<file path="src/rtl/adder_arbiter_pkg.sv">
// Shared definitions for the adder arbiter and other clients of the shared adder.
package adder_arbiter_pkg;

   localparam int ADDER_BUS_WIDTH       = 32;
   localparam int ADDER_CLA_BLOCK_WIDTH = 4;

   typedef enum logic {
      SLOT_EMPTY = 1'b0,
      SLOT_FULL  = 1'b1
   } slot_state_e;

   // Width of a requester index; never narrower than one bit.
   function automatic int id_w(input int n);
      return (n <= 2) ? 1 : $clog2(n);
   endfunction

endpackage

</file>
<file path="src/rtl/adder_arbiter_if.sv">
// Request/response bundle between the clients and the adder arbiter.
interface adder_arbiter_if
   import adder_arbiter_pkg::*;
#(
   parameter int NUM_REQ   = 4,
   parameter int BUS_WIDTH = ADDER_BUS_WIDTH
) ();

   localparam int ID_W = id_w(NUM_REQ);

   logic [NUM_REQ-1:0]           req_valid;
   logic [NUM_REQ-1:0]           req_ready;
   logic [NUM_REQ*BUS_WIDTH-1:0] req_in1;
   logic [NUM_REQ*BUS_WIDTH-1:0] req_in2;
   logic                         rsp_valid;
   logic                         rsp_ready;
   logic [ID_W-1:0]              rsp_id;
   logic [BUS_WIDTH-1:0]         rsp_sum;

   // Client side: offers operands, consumes results.
   modport master (
      output req_valid, req_in1, req_in2, rsp_ready,
      input  req_ready, rsp_valid, rsp_id, rsp_sum
   );

   // Arbiter side.
   modport slave (
      input  req_valid, req_in1, req_in2, rsp_ready,
      output req_ready, rsp_valid, rsp_id, rsp_sum
   );

endinterface

</file>
<file path="src/rtl/adder_arbiter_rr_arbiter.sv">
// Round-robin arbiter: scans from ptr upward with wrap, grants the first requester.
module rr_arbiter
   import adder_arbiter_pkg::*;
#(
   parameter  int N = 4,
   localparam int W = id_w(N)
) (
   input  logic [N-1:0] req,
   input  logic [W-1:0] ptr,
   input  logic         en,
   output logic [N-1:0] gnt,
   output logic [W-1:0] gnt_idx
);

   logic         found;
   logic [W-1:0] idx;

   // Pick the first requester at or after ptr; gnt_idx is valid whenever any req is set.
   always_comb begin
      gnt_idx = '0;
      found   = 1'b0;
      idx     = '0;
      gnt     = '0;
      for (int k = 0; k < N; k++) begin
         idx = W'((int'(ptr) + k) % N);
         if (!found && req[idx]) begin
            found   = 1'b1;
            gnt_idx = idx;
         end
      end
      if (en && found) begin
         gnt[gnt_idx] = 1'b1;
      end
   end

endmodule

</file>
<file path="src/rtl/carry_look_ahead_adder.sv">
// Block carry-look-ahead adder; BLOCK_WIDTH must divide WIDTH, carry out is dropped.
module carry_look_ahead_adder #(
   parameter int WIDTH       = 32,
   parameter int BLOCK_WIDTH = 4
) (
   input  logic [WIDTH-1:0] in1,
   input  logic [WIDTH-1:0] in2,
   output logic [WIDTH-1:0] sum
);

   localparam int NUM_BLOCKS = WIDTH / BLOCK_WIDTH;

   // The top bit's generate would only feed the discarded carry out.
   logic [WIDTH-2:0] gen;
   logic [WIDTH-1:0] prop;
   logic [WIDTH-1:0] carry;

   assign gen  = in1[WIDTH-2:0] & in2[WIDTH-2:0];
   assign prop = in1 ^ in2;

   // Block carry-ins by look-ahead over block generate/propagate, then ripple inside each block.
   always_comb begin
      logic blk_gen;
      logic blk_prop;
      carry    = '0;
      blk_gen  = 1'b0;
      blk_prop = 1'b0;
      for (int b = 0; b < NUM_BLOCKS - 1; b++) begin
         blk_gen  = 1'b0;
         blk_prop = 1'b1;
         for (int j = 0; j < BLOCK_WIDTH; j++) begin
            blk_gen  = gen[b*BLOCK_WIDTH + j] | (prop[b*BLOCK_WIDTH + j] & blk_gen);
            blk_prop = blk_prop & prop[b*BLOCK_WIDTH + j];
         end
         carry[(b+1)*BLOCK_WIDTH] = blk_gen | (blk_prop & carry[b*BLOCK_WIDTH]);
      end
      for (int b = 0; b < NUM_BLOCKS; b++) begin
         for (int j = 1; j < BLOCK_WIDTH; j++) begin
            carry[b*BLOCK_WIDTH + j] = gen[b*BLOCK_WIDTH + j - 1]
                                     | (prop[b*BLOCK_WIDTH + j - 1] & carry[b*BLOCK_WIDTH + j - 1]);
         end
      end
   end

   assign sum = prop ^ carry;

endmodule

</file>
<file path="src/rtl/adder_arbiter.sv">
// Shares one CLA adder among NUM_REQ requesters with round-robin grant and a one-entry result slot.
module adder_arbiter
   import adder_arbiter_pkg::*;
#(
   parameter  int NUM_REQ         = 4,
   parameter  int BUS_WIDTH       = ADDER_BUS_WIDTH,
   parameter  int CLA_BLOCK_WIDTH = ADDER_CLA_BLOCK_WIDTH,
   localparam int ID_W            = id_w(NUM_REQ)
) (
   input logic            clk,
   input logic            rst,
   adder_arbiter_if.slave bus
);

   slot_state_e          state_q, state_d;
   logic [BUS_WIDTH-1:0] sum_q, sum_d;
   logic [ID_W-1:0]      id_q, id_d;
   logic [ID_W-1:0]      ptr_q, ptr_d;

   logic                 can_accept;
   logic                 accept;
   logic [NUM_REQ-1:0]   gnt;
   logic [ID_W-1:0]      gnt_idx;
   logic [BUS_WIDTH-1:0] op1, op2, adder_sum;

   // The slot can take a new result when empty or when the current one leaves this cycle.
   assign can_accept = (state_q == SLOT_EMPTY) || bus.rsp_ready;
   assign accept     = can_accept && (|bus.req_valid);

   rr_arbiter #(.N(NUM_REQ)) u_arb (
      .req     (bus.req_valid),
      .ptr     (ptr_q),
      .en      (can_accept),
      .gnt     (gnt),
      .gnt_idx (gnt_idx)
   );

   assign op1 = bus.req_in1[int'(gnt_idx)*BUS_WIDTH +: BUS_WIDTH];
   assign op2 = bus.req_in2[int'(gnt_idx)*BUS_WIDTH +: BUS_WIDTH];

   carry_look_ahead_adder #(
      .WIDTH       (BUS_WIDTH),
      .BLOCK_WIDTH (CLA_BLOCK_WIDTH)
   ) u_adder (
      .in1 (op1),
      .in2 (op2),
      .sum (adder_sum)
   );

   // Next slot contents and pointer: capture on accept, drain when consumed without refill.
   always_comb begin
      state_d = state_q;
      sum_d   = sum_q;
      id_d    = id_q;
      ptr_d   = ptr_q;
      if (accept) begin
         state_d = SLOT_FULL;
         sum_d   = adder_sum;
         id_d    = gnt_idx;
         ptr_d   = (gnt_idx == ID_W'(NUM_REQ - 1)) ? '0 : gnt_idx + 1'b1;
      end else if ((state_q == SLOT_FULL) && bus.rsp_ready) begin
         state_d = SLOT_EMPTY;
      end
   end

   // Slot and pointer registers; reset drops any held result.
   always_ff @(posedge clk or posedge rst) begin
      if (rst) begin
         state_q <= SLOT_EMPTY;
         sum_q   <= '0;
         id_q    <= '0;
         ptr_q   <= '0;
      end else begin
         state_q <= state_d;
         sum_q   <= sum_d;
         id_q    <= id_d;
         ptr_q   <= ptr_d;
      end
   end

   assign bus.req_ready = gnt;
   assign bus.rsp_valid = (state_q == SLOT_FULL);
   assign bus.rsp_id    = id_q;
   assign bus.rsp_sum   = sum_q;

endmodule

</file>
<file path="src/flat_wrapper.sv">
// flat-port wrapper written by rule: the top's interface ports become plain ports
module adder_arbiter_flat import adder_arbiter_pkg::*;
#(
   parameter  int NUM_REQ         = 4,
   parameter  int BUS_WIDTH       = ADDER_BUS_WIDTH,
   parameter  int CLA_BLOCK_WIDTH = ADDER_CLA_BLOCK_WIDTH,
   localparam int ID_W            = id_w(NUM_REQ)
)
  (clk, rst, bus_req_valid, bus_req_in1, bus_req_in2, bus_rsp_ready, bus_req_ready, bus_rsp_valid, bus_rsp_id, bus_rsp_sum);
  adder_arbiter_if #(.NUM_REQ(NUM_REQ), .BUS_WIDTH(BUS_WIDTH)) bus_i ();
  input logic clk;
  input logic rst;
  input wire logic [$bits(bus_i.req_valid)-1:0] bus_req_valid;
  input wire logic [$bits(bus_i.req_in1)-1:0] bus_req_in1;
  input wire logic [$bits(bus_i.req_in2)-1:0] bus_req_in2;
  input wire logic [$bits(bus_i.rsp_ready)-1:0] bus_rsp_ready;
  output wire logic [$bits(bus_i.req_ready)-1:0] bus_req_ready;
  output wire logic [$bits(bus_i.rsp_valid)-1:0] bus_rsp_valid;
  output wire logic [$bits(bus_i.rsp_id)-1:0] bus_rsp_id;
  output wire logic [$bits(bus_i.rsp_sum)-1:0] bus_rsp_sum;
  assign bus_i.req_valid = bus_req_valid;
  assign bus_i.req_in1 = bus_req_in1;
  assign bus_i.req_in2 = bus_req_in2;
  assign bus_i.rsp_ready = bus_rsp_ready;
  assign bus_req_ready = bus_i.req_ready;
  assign bus_rsp_valid = bus_i.rsp_valid;
  assign bus_rsp_id = bus_i.rsp_id;
  assign bus_rsp_sum = bus_i.rsp_sum;
  adder_arbiter #(.NUM_REQ(NUM_REQ), .BUS_WIDTH(BUS_WIDTH), .CLA_BLOCK_WIDTH(CLA_BLOCK_WIDTH)) u_core (.clk(clk), .rst(rst), .bus(bus_i));
endmodule
</file>
<file path="config.mk">
export PLATFORM = asap7
export DESIGN_NAME = adder_arbiter_flat
export DESIGN_NICKNAME = d
export VERILOG_FILES = /design/src/rtl/adder_arbiter_pkg.sv /design/src/rtl/adder_arbiter_if.sv /design/src/rtl/adder_arbiter_rr_arbiter.sv /design/src/rtl/carry_look_ahead_adder.sv /design/src/rtl/adder_arbiter.sv /design/src/flat_wrapper.sv
export SDC_FILE = /design/constraint.sdc
export NUM_CORES = 1
export LEC_CHECK = 0
export ABC_AREA = 1
export BUFFER_PORTS_ARGS = -buffer_cell BUFx4_ASAP7_75t_R
export CORE_MARGIN = 1
export CORE_UTILIZATION = 50
export CORNER = TC
export CTS_CLUSTER_SIZE = 28
export DETAILED_ROUTE_END_ITERATION = 10
export PLACE_DENSITY = 0.84
export SETUP_SLACK_MARGIN = 2.0
export SYNTH_ARGS = -nofsm -noshare
export SYNTH_HDL_FRONTEND = slang
export SYNTH_SLANG_ARGS = --single-unit
</file>
<file path="constraint.sdc">
# times in ps, capacitances in fF
create_clock -name clk -period 1088 [get_ports clk]
set_input_delay 108.8 -clock clk [delete_from_list [all_inputs] [get_ports clk]]
set_output_delay 108.8 -clock clk [all_outputs]
set_load 3 [all_outputs]
</file>
==> impl_metrics.toml, run 1 <==
[outcome]
outcome = "complete, no violations"

[clock_network]
cts_tree = "done"
numCtsBuffers = 5
htreeDepth = 2
clockBufferDepth = 2
cts-root-buf = "BUFx4"
cts_setup_buffers = 0
insertion_delay_ps = 56
path_clk_slew_ps = 23
hold_buffers = 0
clock_sinks = 37
cts_resized = 0

[sta]
whs_ps = 57.9
setup_tns_ps = 0
finalHoldViolCount = 0
tightestPinTransition_ps = 230
setup_viol = 0
relSlewSlack_pct = 28.2
fmax_mhz = 997
rsz0062_at_grt = "false"
fin_crit_sh_pct = 92.2
skew_ps = 3.43
fin_crit_ps = 1003
slew_violations = 0

[drt]
wire_per_inst_um = 2.05
drc = 0
drt_pass1_iterations = 4
ant_nets = 0
num_vias = 7505
wl_um = 2310
drtIter0Drc = 244
wl_m3_um = 1020
viasPerCell = 6.67
wl_m4_um = 317
top_layer = "M5"
m2_length_um = 733

[logic_synthesis]
synth_top_area_cell = "DFFASRHQNx1"
synth_top_area_share_pct = 17.3
syn_area_per_cell_sq_um = 0.111
netlist_top_cells_count = "112 x INVx1, 83 x NAND2x1, 83 x NOR2x1"
ys_seq_area_share_pct = 17.3
yosysMostFrequentCell = "INVx1"
synthCells = 727
async_flop_share_pct = 100
yosys_warnings = 1
syn_area_sq_um = 81.0
yosysUniqueCellTypes = 30
synthTopCellsByArea = "DFFASRHQNx1 17%, NAND2x1 9.0%, NOR2x1 9.0%"
ys_ff_latch = 37
synth_ff_type = "DFFASRHQNx1"

[placement]
gp_congestion = 0.586
io_buffers = 301
hpwl_um = 2000

[job]
maxCapViolations = 0

[global_route]
grt.total_usage_pct = 13.0
grt_overflow = 0
grt_pass1_wl_um = 3570
grt_max_degree = 56
grt_pass1_vias = 7419

[setup_path]
cp.required_ps = 1127
end_kind = "flop"
cpPeakStageDelay_ps = 78
critPathArrivalTime_ps = 1042
worst_path_max_delay_cell = "DFFASRHQNx1"
cp_max_fo = 25
worstSetupStartpointType = "flop"
crit_type = "flop to flop"

[die]
die_area_sq_um = 217
io_pins = 302
die_height_um = 14.7
initial_core_util_pct = 51.4
core.rowCount = 46
core_area_sq_um = 158
dieWidth_um = 14.7

[cells_and_area]
areaGrowthSynthToFinish_pct = 40.6
drive_gt1_share_pct = 38.7
antenna_cells = 0
nets = 1320
fin_util_pct = 72.2
fillers = 913

[worst_hold_path]
hold_class = "flop to flop"
cell families (layout without fill, tap and decap cells):
kind of cell,after synthesis,after routing,synth area share [%]
compound gates,225,225,32.5
xor+xnor,24,24,4.75
fa+ha+maj,24,24,6.05
buf+inv,167,437,11.5
flops,37,37,17.3
other cells,1,37,0.0540
simple gates,249,249,27.9
layout make-up:
cell class	instances	area (sq um)	share of cell area (%)
flip-flops and latches	37	14.0	12.3
inverters	114	5.02	4.40
tie cells	37	1.62	1.42
clock inverters	1	0.0729	0.0640
repair buffers	316	32.1	28.2
well taps	92	2.68	2.36
multi-input cells	522	57.6	50.6
clock buffers	6	0.714	0.627
worst max-delay path, delay by kind of cell, from the launching register on:
kind	cells	cell delay, ps
and+or+nand+nor	4	135
adders and majority gates	6	165
AOI/OAI and AO/OA	13	286
DFF	1	78
buffers and inverters	7	189
xor gates and xnor gates	3	121
layout by cell type, fill, tap and decap left out, types with 35 or more instances in the layout:
master,synthesis,layout
DFFASRHQNx1,37,37
OAI21x1,46,46
BUFx4,0,306
AND2x2,35,35
INVx1,112,112
AO22x1,39,39
AO21x1,60,59
TIEHIx1,1,37
NAND2x1,83,83
NOR2x1,83,83
sequential cells by signal, indices dropped and copies added (netlist names):
register              count
u_core.bus.rsp_id         2
u_core.bus.rsp_valid      1
u_core.bus.rsp_sum       32
u_core.ptr_q              2
path summary, 6_finish.rpt:
check	startpoint	end	slack [ps]	depth (start not counted)
worst max-delay path	u_core.ptr_q[0]	u_core.bus.rsp_sum[31]	85	33
min in group asynchronous	rst	u_core.bus.rsp_sum[21]	95	3
worst min-delay path	u_core.bus.rsp_id[0]	u_core.bus.rsp_id[0]	58	1
worst max register to register	u_core.ptr_q[0]	u_core.bus.rsp_sum[31]	85	33
max in group asynchronous	rst	u_core.bus.rsp_sum[10]	959	3
worst min register to register	u_core.bus.rsp_id[0]	u_core.bus.rsp_id[0]	58	1
through the flow:
step | setup WS [ps] | cells | area (sq um)
global placement | 54.9 | 1114 | 113
CTS | 25.9 | 1121 | 113
detailed placement | 30.1 | 1114 | 113
global route | 49.5 | 1125 | 114
finish | 84.8 | 1125 | 114
floorplan | 110 | 763 | 82.6
metal layers:
metal | global-route usage [%] | up-vias
M5 | 6.78 | 0
M4 | 5.98 | 193
M7 | 0 | -
M6 | 0 | 0
M3 | 24.3 | 601
M1 | - | 2912
M2 | 27.1 | 3799
Power of run 1 is left out: the tool's default activity adds up to more than one toggle a clock period on the data nets, which glitch-free logic cannot reach.
==> inputs of run 2 (changes only) <==
--- a/config.mk
+++ b/config.mk
@@ -7,12 +7,13 @@
 export LEC_CHECK = 0
 export ABC_AREA = 1
 export BUFFER_PORTS_ARGS = -buffer_cell BUFx4_ASAP7_75t_R
-export CORE_MARGIN = 1
-export CORE_UTILIZATION = 50
+export CELL_PAD_IN_SITES_DETAIL_PLACEMENT = 1
+export CELL_PAD_IN_SITES_GLOBAL_PLACEMENT = 2
+export CORE_UTILIZATION = 28
 export CORNER = TC
 export CTS_CLUSTER_SIZE = 28
 export DETAILED_ROUTE_END_ITERATION = 10
-export PLACE_DENSITY = 0.84
+export PLACE_DENSITY_LB_ADDON = 0.1
 export SETUP_SLACK_MARGIN = 2.0
 export SYNTH_ARGS = -nofsm -noshare
 export SYNTH_HDL_FRONTEND = slang
==> run 2 against run 1 <==
Maximum frequency grew 2.5%; flip-flop and latch count unchanged; first-iteration DRC count is 32% lower; global-route usage decreased by 3.9 points; non-clock buffer count is 3 higher; final cell count up 3.2%.
==> impl_metrics.toml, run 2 (synthesis results as in run 1) <==
[outcome]
outcome = "complete, no violations"

[drt]
num_vias = 7403
drc = 0
drtIter0Drc = 166
ant_nets = 0
viasPerCell = 6.38
wl_um = 2740
wire_per_inst_um = 2.36
drt_pass1_iterations = 4

[clock_network]
clock_sinks = 37
numCtsBuffers = 5
path_clk_slew_ps = 25
cts_tree = "done"
insertion_delay_ps = 58
cts-root-buf = "BUFx4"
htreeDepth = 2
clockBufferDepth = 2
hold_buffers = 0

[sta]
fin_crit_ps = 979
tightestPinTransition_ps = 209
skew_ps = 3.73
layout_setup_ws_ps = 109
relSlewSlack_pct = 34.6
fin_crit_sh_pct = 90.0
rsz0062_at_grt = "false"
fmax_mhz = 1020
slew_violations = 0
finalHoldViolCount = 0
setup_viol = 0
setup_tns_ps = 0

[global_route]
grt_pass1_wl_um = 4080
grt_pass1_vias = 7460
grt_overflow = 0
grt_max_degree = 56
grt.total_usage_pct = 9.10

[cells_and_area]
multi_input_area_sq_um = 57.6
areaGrowthSynthToFinish_pct = 42.1
nets = 1323
largest_reg_flops = 32
layout_commonest_cell = "BUFx4"
final_cell_mix = "306 x BUFx4, 111 x INVx1, 83 x NAND2x1, 83 x NOR2x1, 59 x AO21x1"
drive_gt1_share_pct = 39.1
antenna_cells = 0
ff_latch_area_sq_um = 14.0
fillers = 1915

[die]
core.rowCount = 62
core_area_sq_um = 284
dieWidth_um = 19.0
initial_core_util_pct = 28.5
die_area_sq_um = 361
die_height_um = 19.0
io_pins = 302

[setup_path]
crit_type = "flop to flop"
cpPeakStageDelay_ps = 62
end_kind = "flop"
worstSetupStartpointType = "flop"
critPathArrivalTime_ps = 1021
worst_path_max_delay_cell = "DFFASRHQNx1"
cp_max_fo = 11
cp.required_ps = 1130

[worst_hold_path]
hold_class = "flop to flop"

[placement]
io_buffers = 301
hpwl_um = 2310
gp_congestion = 0.552
place_ws_ps = 39.6

[job]
maxCapViolations = 0
==> run 2: worst paths after layout <==
kind	startpoint	to	slack, ps	depth (start not counted)
setup / recovery	u_core.ptr_q[0]	u_core.bus.rsp_sum[31]	109	36
max in group asynchronous	rst	u_core.bus.rsp_valid	955	2
hold reg to reg	u_core.bus.rsp_id[0]	u_core.bus.rsp_id[0]	58	1
setup reg to reg	u_core.ptr_q[0]	u_core.bus.rsp_sum[31]	109	36
hold / removal	u_core.bus.rsp_id[0]	u_core.bus.rsp_id[0]	58	1
min in group asynchronous	rst	u_core.bus.rsp_sum[2]	89	2
==> run 2: repair_timing <==
action / 4_1_cts / 5_1_grt
resized for setup: 0 / 0
hold endpoints to repair: 0 / 0
endpoints found under the setup margin: 0 / 1
setup buffers: 0 / 5
==> run 2: per-stage QoR <==
stage / cells / utilization [%] / area (sq um) / hold WS (ps)
floorplan: 763 / - / 82.6 / 56.1
global placement: 1148 / 40.1 / 114 / 59.2
detailed placement: 1148 / 40.1 / 114 / 59.2
CTS: 1156 / 40.4 / 115 / 58.4
global route: 1161 / 40.6 / 115 / 60.3
finish: 1161 / 40.6 / 115 / 57.8
==> run 2: worst max-delay path, delay by kind of cell (launching register included) <==
| kind | cells | cell delay [ps] |
|---|---|---|
| buf+inv | 10 | 243 |
| fa+ha+maj | 6 | 161 |
| compound gates | 13 | 299 |
| simple gates | 5 | 113 |
| xor+xnor | 2 | 74 |
| flops | 1 | 62 |
==> run 2: routing by layer <==
metal	GRT usage (%)	wire length, um
M7	0	0
M6	0	0
M5	4.32	212
M4	4.02	282
M3	16.4	1150
M2	20.3	1100
==> run 2: area by class of cell <==
class	instances	area share, %
multi-input cells	522	50.1
repair buffers	319	28.1
flip-flops and latches	37	12.2
inverters	114	4.37
well taps	124	3.14
tie cells	37	1.41
clock buffers	6	0.595
clock inverters	2	0.139
Power of run 2 is left out for the same reason.
==> inputs of run 3 (changes only) <==
--- a/config.mk
+++ b/config.mk
@@ -5,16 +5,14 @@
 export SDC_FILE = /design/constraint.sdc
 export NUM_CORES = 1
 export LEC_CHECK = 0
-export ABC_AREA = 1
 export BUFFER_PORTS_ARGS = -buffer_cell BUFx4_ASAP7_75t_R
 export CELL_PAD_IN_SITES_DETAIL_PLACEMENT = 1
 export CELL_PAD_IN_SITES_GLOBAL_PLACEMENT = 2
-export CORE_UTILIZATION = 28
+export CORE_UTILIZATION = 29
 export CORNER = TC
 export CTS_CLUSTER_SIZE = 28
 export DETAILED_ROUTE_END_ITERATION = 10
 export PLACE_DENSITY_LB_ADDON = 0.1
-export SETUP_SLACK_MARGIN = 2.0
 export SYNTH_ARGS = -nofsm -noshare
 export SYNTH_HDL_FRONTEND = slang
 export SYNTH_SLANG_ARGS = --single-unit
==> run 3 against run 2 <==
Non-clock buffer count decreased by 10; area after synthesis is 2.7% higher; first-iteration DRC count is 10% higher; worst hold slack gained 12 ps.
==> impl_metrics.toml, run 3 <==
[global_route]
grt_pass1_vias = 7501
grt_max_degree = 71
grt.total_usage_pct = 8.99
grt_pass1_wl_um = 4070
grt_overflow = 0

[logic_synthesis]
syn_area_sq_um = 83.2
ys_seq_area_share_pct = 16.9
synthTopCellsByArea = "DFFASRHQNx1 17%, AND2x2 12%, AO21x1 8.7%"
ys_ff_latch = 37
synth_top_area_cell = "DFFASRHQNx1"
synthCells = 715
syn_area_per_cell_sq_um = 0.116
yosysMostFrequentCell = "AND2x2"
synth_top_area_share_pct = 16.9
async_flop_share_pct = 100
netlist_top_cells_count = "114 x AND2x2, 83 x AO21x1, 69 x INVx1"
synth_ff_type = "DFFASRHQNx1"
yosys_warnings = 1
yosysUniqueCellTypes = 41

[setup_path]
crit_type = "flop to flop"
cp.required_ps = 1130
critPathArrivalTime_ps = 904
critPathLaunch = "u_core.ptr_q[0]"
cpPeakStageDelay_ps = 80
cp_max_fo = 26
worst_path_max_delay_cell = "DFFASRHQNx1"
timing.rr.start = "u_core.ptr_q[0]"
end_kind = "flop"
worstSetupStartpointType = "flop"
critPathMostFrequentCell = "FAx1"

[clock_network]
insertion_delay_ps = 60
clock_sinks = 37
cts_tree = "done"
numCtsBuffers = 5
cts_setup_buffers = 0
cts_resized = 0
hold_buffers = 0
path_clk_slew_ps = 28
clockBufferDepth = 2
htreeDepth = 2
cts-root-buf = "BUFx4"

[sta]
setup_viol = 0
skew_ps = 4.67
finalHoldViolCount = 0
setup_tns_ps = 0
fin_crit_ps = 862
rsz0062_at_grt = "false"
tightestPinTransition_ps = 241
fmax_mhz = 1160
relSlewSlack_pct = 24.8
slew_violations = 0
fin_crit_sh_pct = 79.2

[die]
core.rowCount = 62
die_height_um = 18.9
die_area_sq_um = 359
io_pins = 302
initial_core_util_pct = 29.4
dieWidth_um = 18.9
core_area_sq_um = 283

[cells_and_area]
drive_gt1_share_pct = 59.0
final_cell_mix = "306 x BUFx4, 114 x AND2x2, 83 x AO21x1"
layout_commonest_cell = "BUFx4"
nets = 1282
antenna_cells = 0
areaGrowthSynthToFinish_pct = 36.6
largest_reg_flops = 32

[drt]
viasPerCell = 6.69
wl_m3_um = 1080
wl_um = 2660
num_vias = 7493
m2_length_um = 1070
wire_per_inst_um = 2.37
drt_pass1_iterations = 4
ant_nets = 0
wl_m4_um = 282
drc = 0
drtIter0Drc = 183
top_layer = "M5"

[job]
maxCapViolations = 0

[placement]
hpwl_um = 2170
io_buffers = 301
gp_congestion = 0.552

[outcome]
outcome = "complete, no violations"

[pwr]
leakage_nw = 90.2
vdd.ir_drop.worst_v = 0.00127
power.density_nw_per_um2 = 6640
p_total_w = 0.000754

[worst_hold_path]
hold_class = "flop to flop"
min-delay-start = "u_core.bus.rsp_sum[0]"
## run 3: power by group
group	leakage, nW	internal, W	switching, W	total, W
clock	0.904	0.00000973	0.0000158	0.0000256
sequential	6.79	0.0000731	0.00000725	0.0000804
combinational	82.5	0.000336	0.000312	0.000648
total	90.2	0.000419	0.000336	0.000754
## run 3: kinds of logic after synthesis
| logic type | after synthesis | share of synthesized area [%] |
|---|---|---|
| adder cells (fa/ha/maj) | 27 | 6.36 |
| XOR/XNOR | 19 | 3.66 |
| AND/OR/NAND/NOR | 211 | 22.6 |
| flip-flops | 37 | 16.9 |
| AO/OA/AOI/OAI | 276 | 38.1 |
| buffers and inverters | 144 | 12.4 |
| other | 1 | 0.0526 |
## run 3: area by class of cell
cell class | count | area (sq um)
clock buffers | 5 | 0.510
repair buffers | 309 | 31.5
multi-input cells | 533 | 58.8
inverters | 72 | 3.21
flip-flops and latches | 37 | 14.0
tie cells | 37 | 1.62
well taps | 124 | 3.62
clock inverters | 3 | 0.262
fillers | 1918 | 169
## run 3: per-layer routing
metal | up-vias | global-route usage [%]
M5 | 0 | 4.61
M3 | 491 | 15.4
M7 | - | 0
M1 | 2906 | -
M6 | 0 | 0
M4 | 188 | 4.20
M2 | 3908 | 20.5
## run 3: critical path, delay by kind of cell, from the launching register on
family | cells | cell delay [ps]
fa+ha+maj | 7 | 183
compound gates | 7 | 189
flops | 1 | 80
buf+inv | 5 | 117
xor+xnor | 2 | 70
simple gates | 6 | 196
## run 3: metrics by stage
stage | area [sq um] | hold WS [ps] | setup WS (ps) | util (%) | instances
3_3_place_gp | 113 | 70.9 | 169 | 39.9 | 1112
4_1_cts | 114 | 70.3 | 217 | 40.2 | 1120
2_1_floorplan | 84.8 | 69.0 | 182 | - | 751
6_report | 114 | 70.0 | 226 | 40.2 | 1120
5_1_grt | 114 | 72.4 | 189 | 40.2 | 1120
3_5_place_dp | 113 | 70.8 | 167 | 39.9 | 1112
## run 3: path summary, 6_finish.rpt
path                       cells after the start                      to  slack [ps]
min in group asynchronous                      2  u_core.bus.rsp_sum[30]          86
max in group asynchronous                      2   u_core.bus.rsp_sum[1]         957
max                                           27  u_core.bus.rsp_sum[31]         226
min reg2reg                                    2   u_core.bus.rsp_sum[0]          70
max reg2reg                                   27  u_core.bus.rsp_sum[31]         226
min                                            2   u_core.bus.rsp_sum[0]          70
No activity file was read; power rests on OpenSTA's default activity.
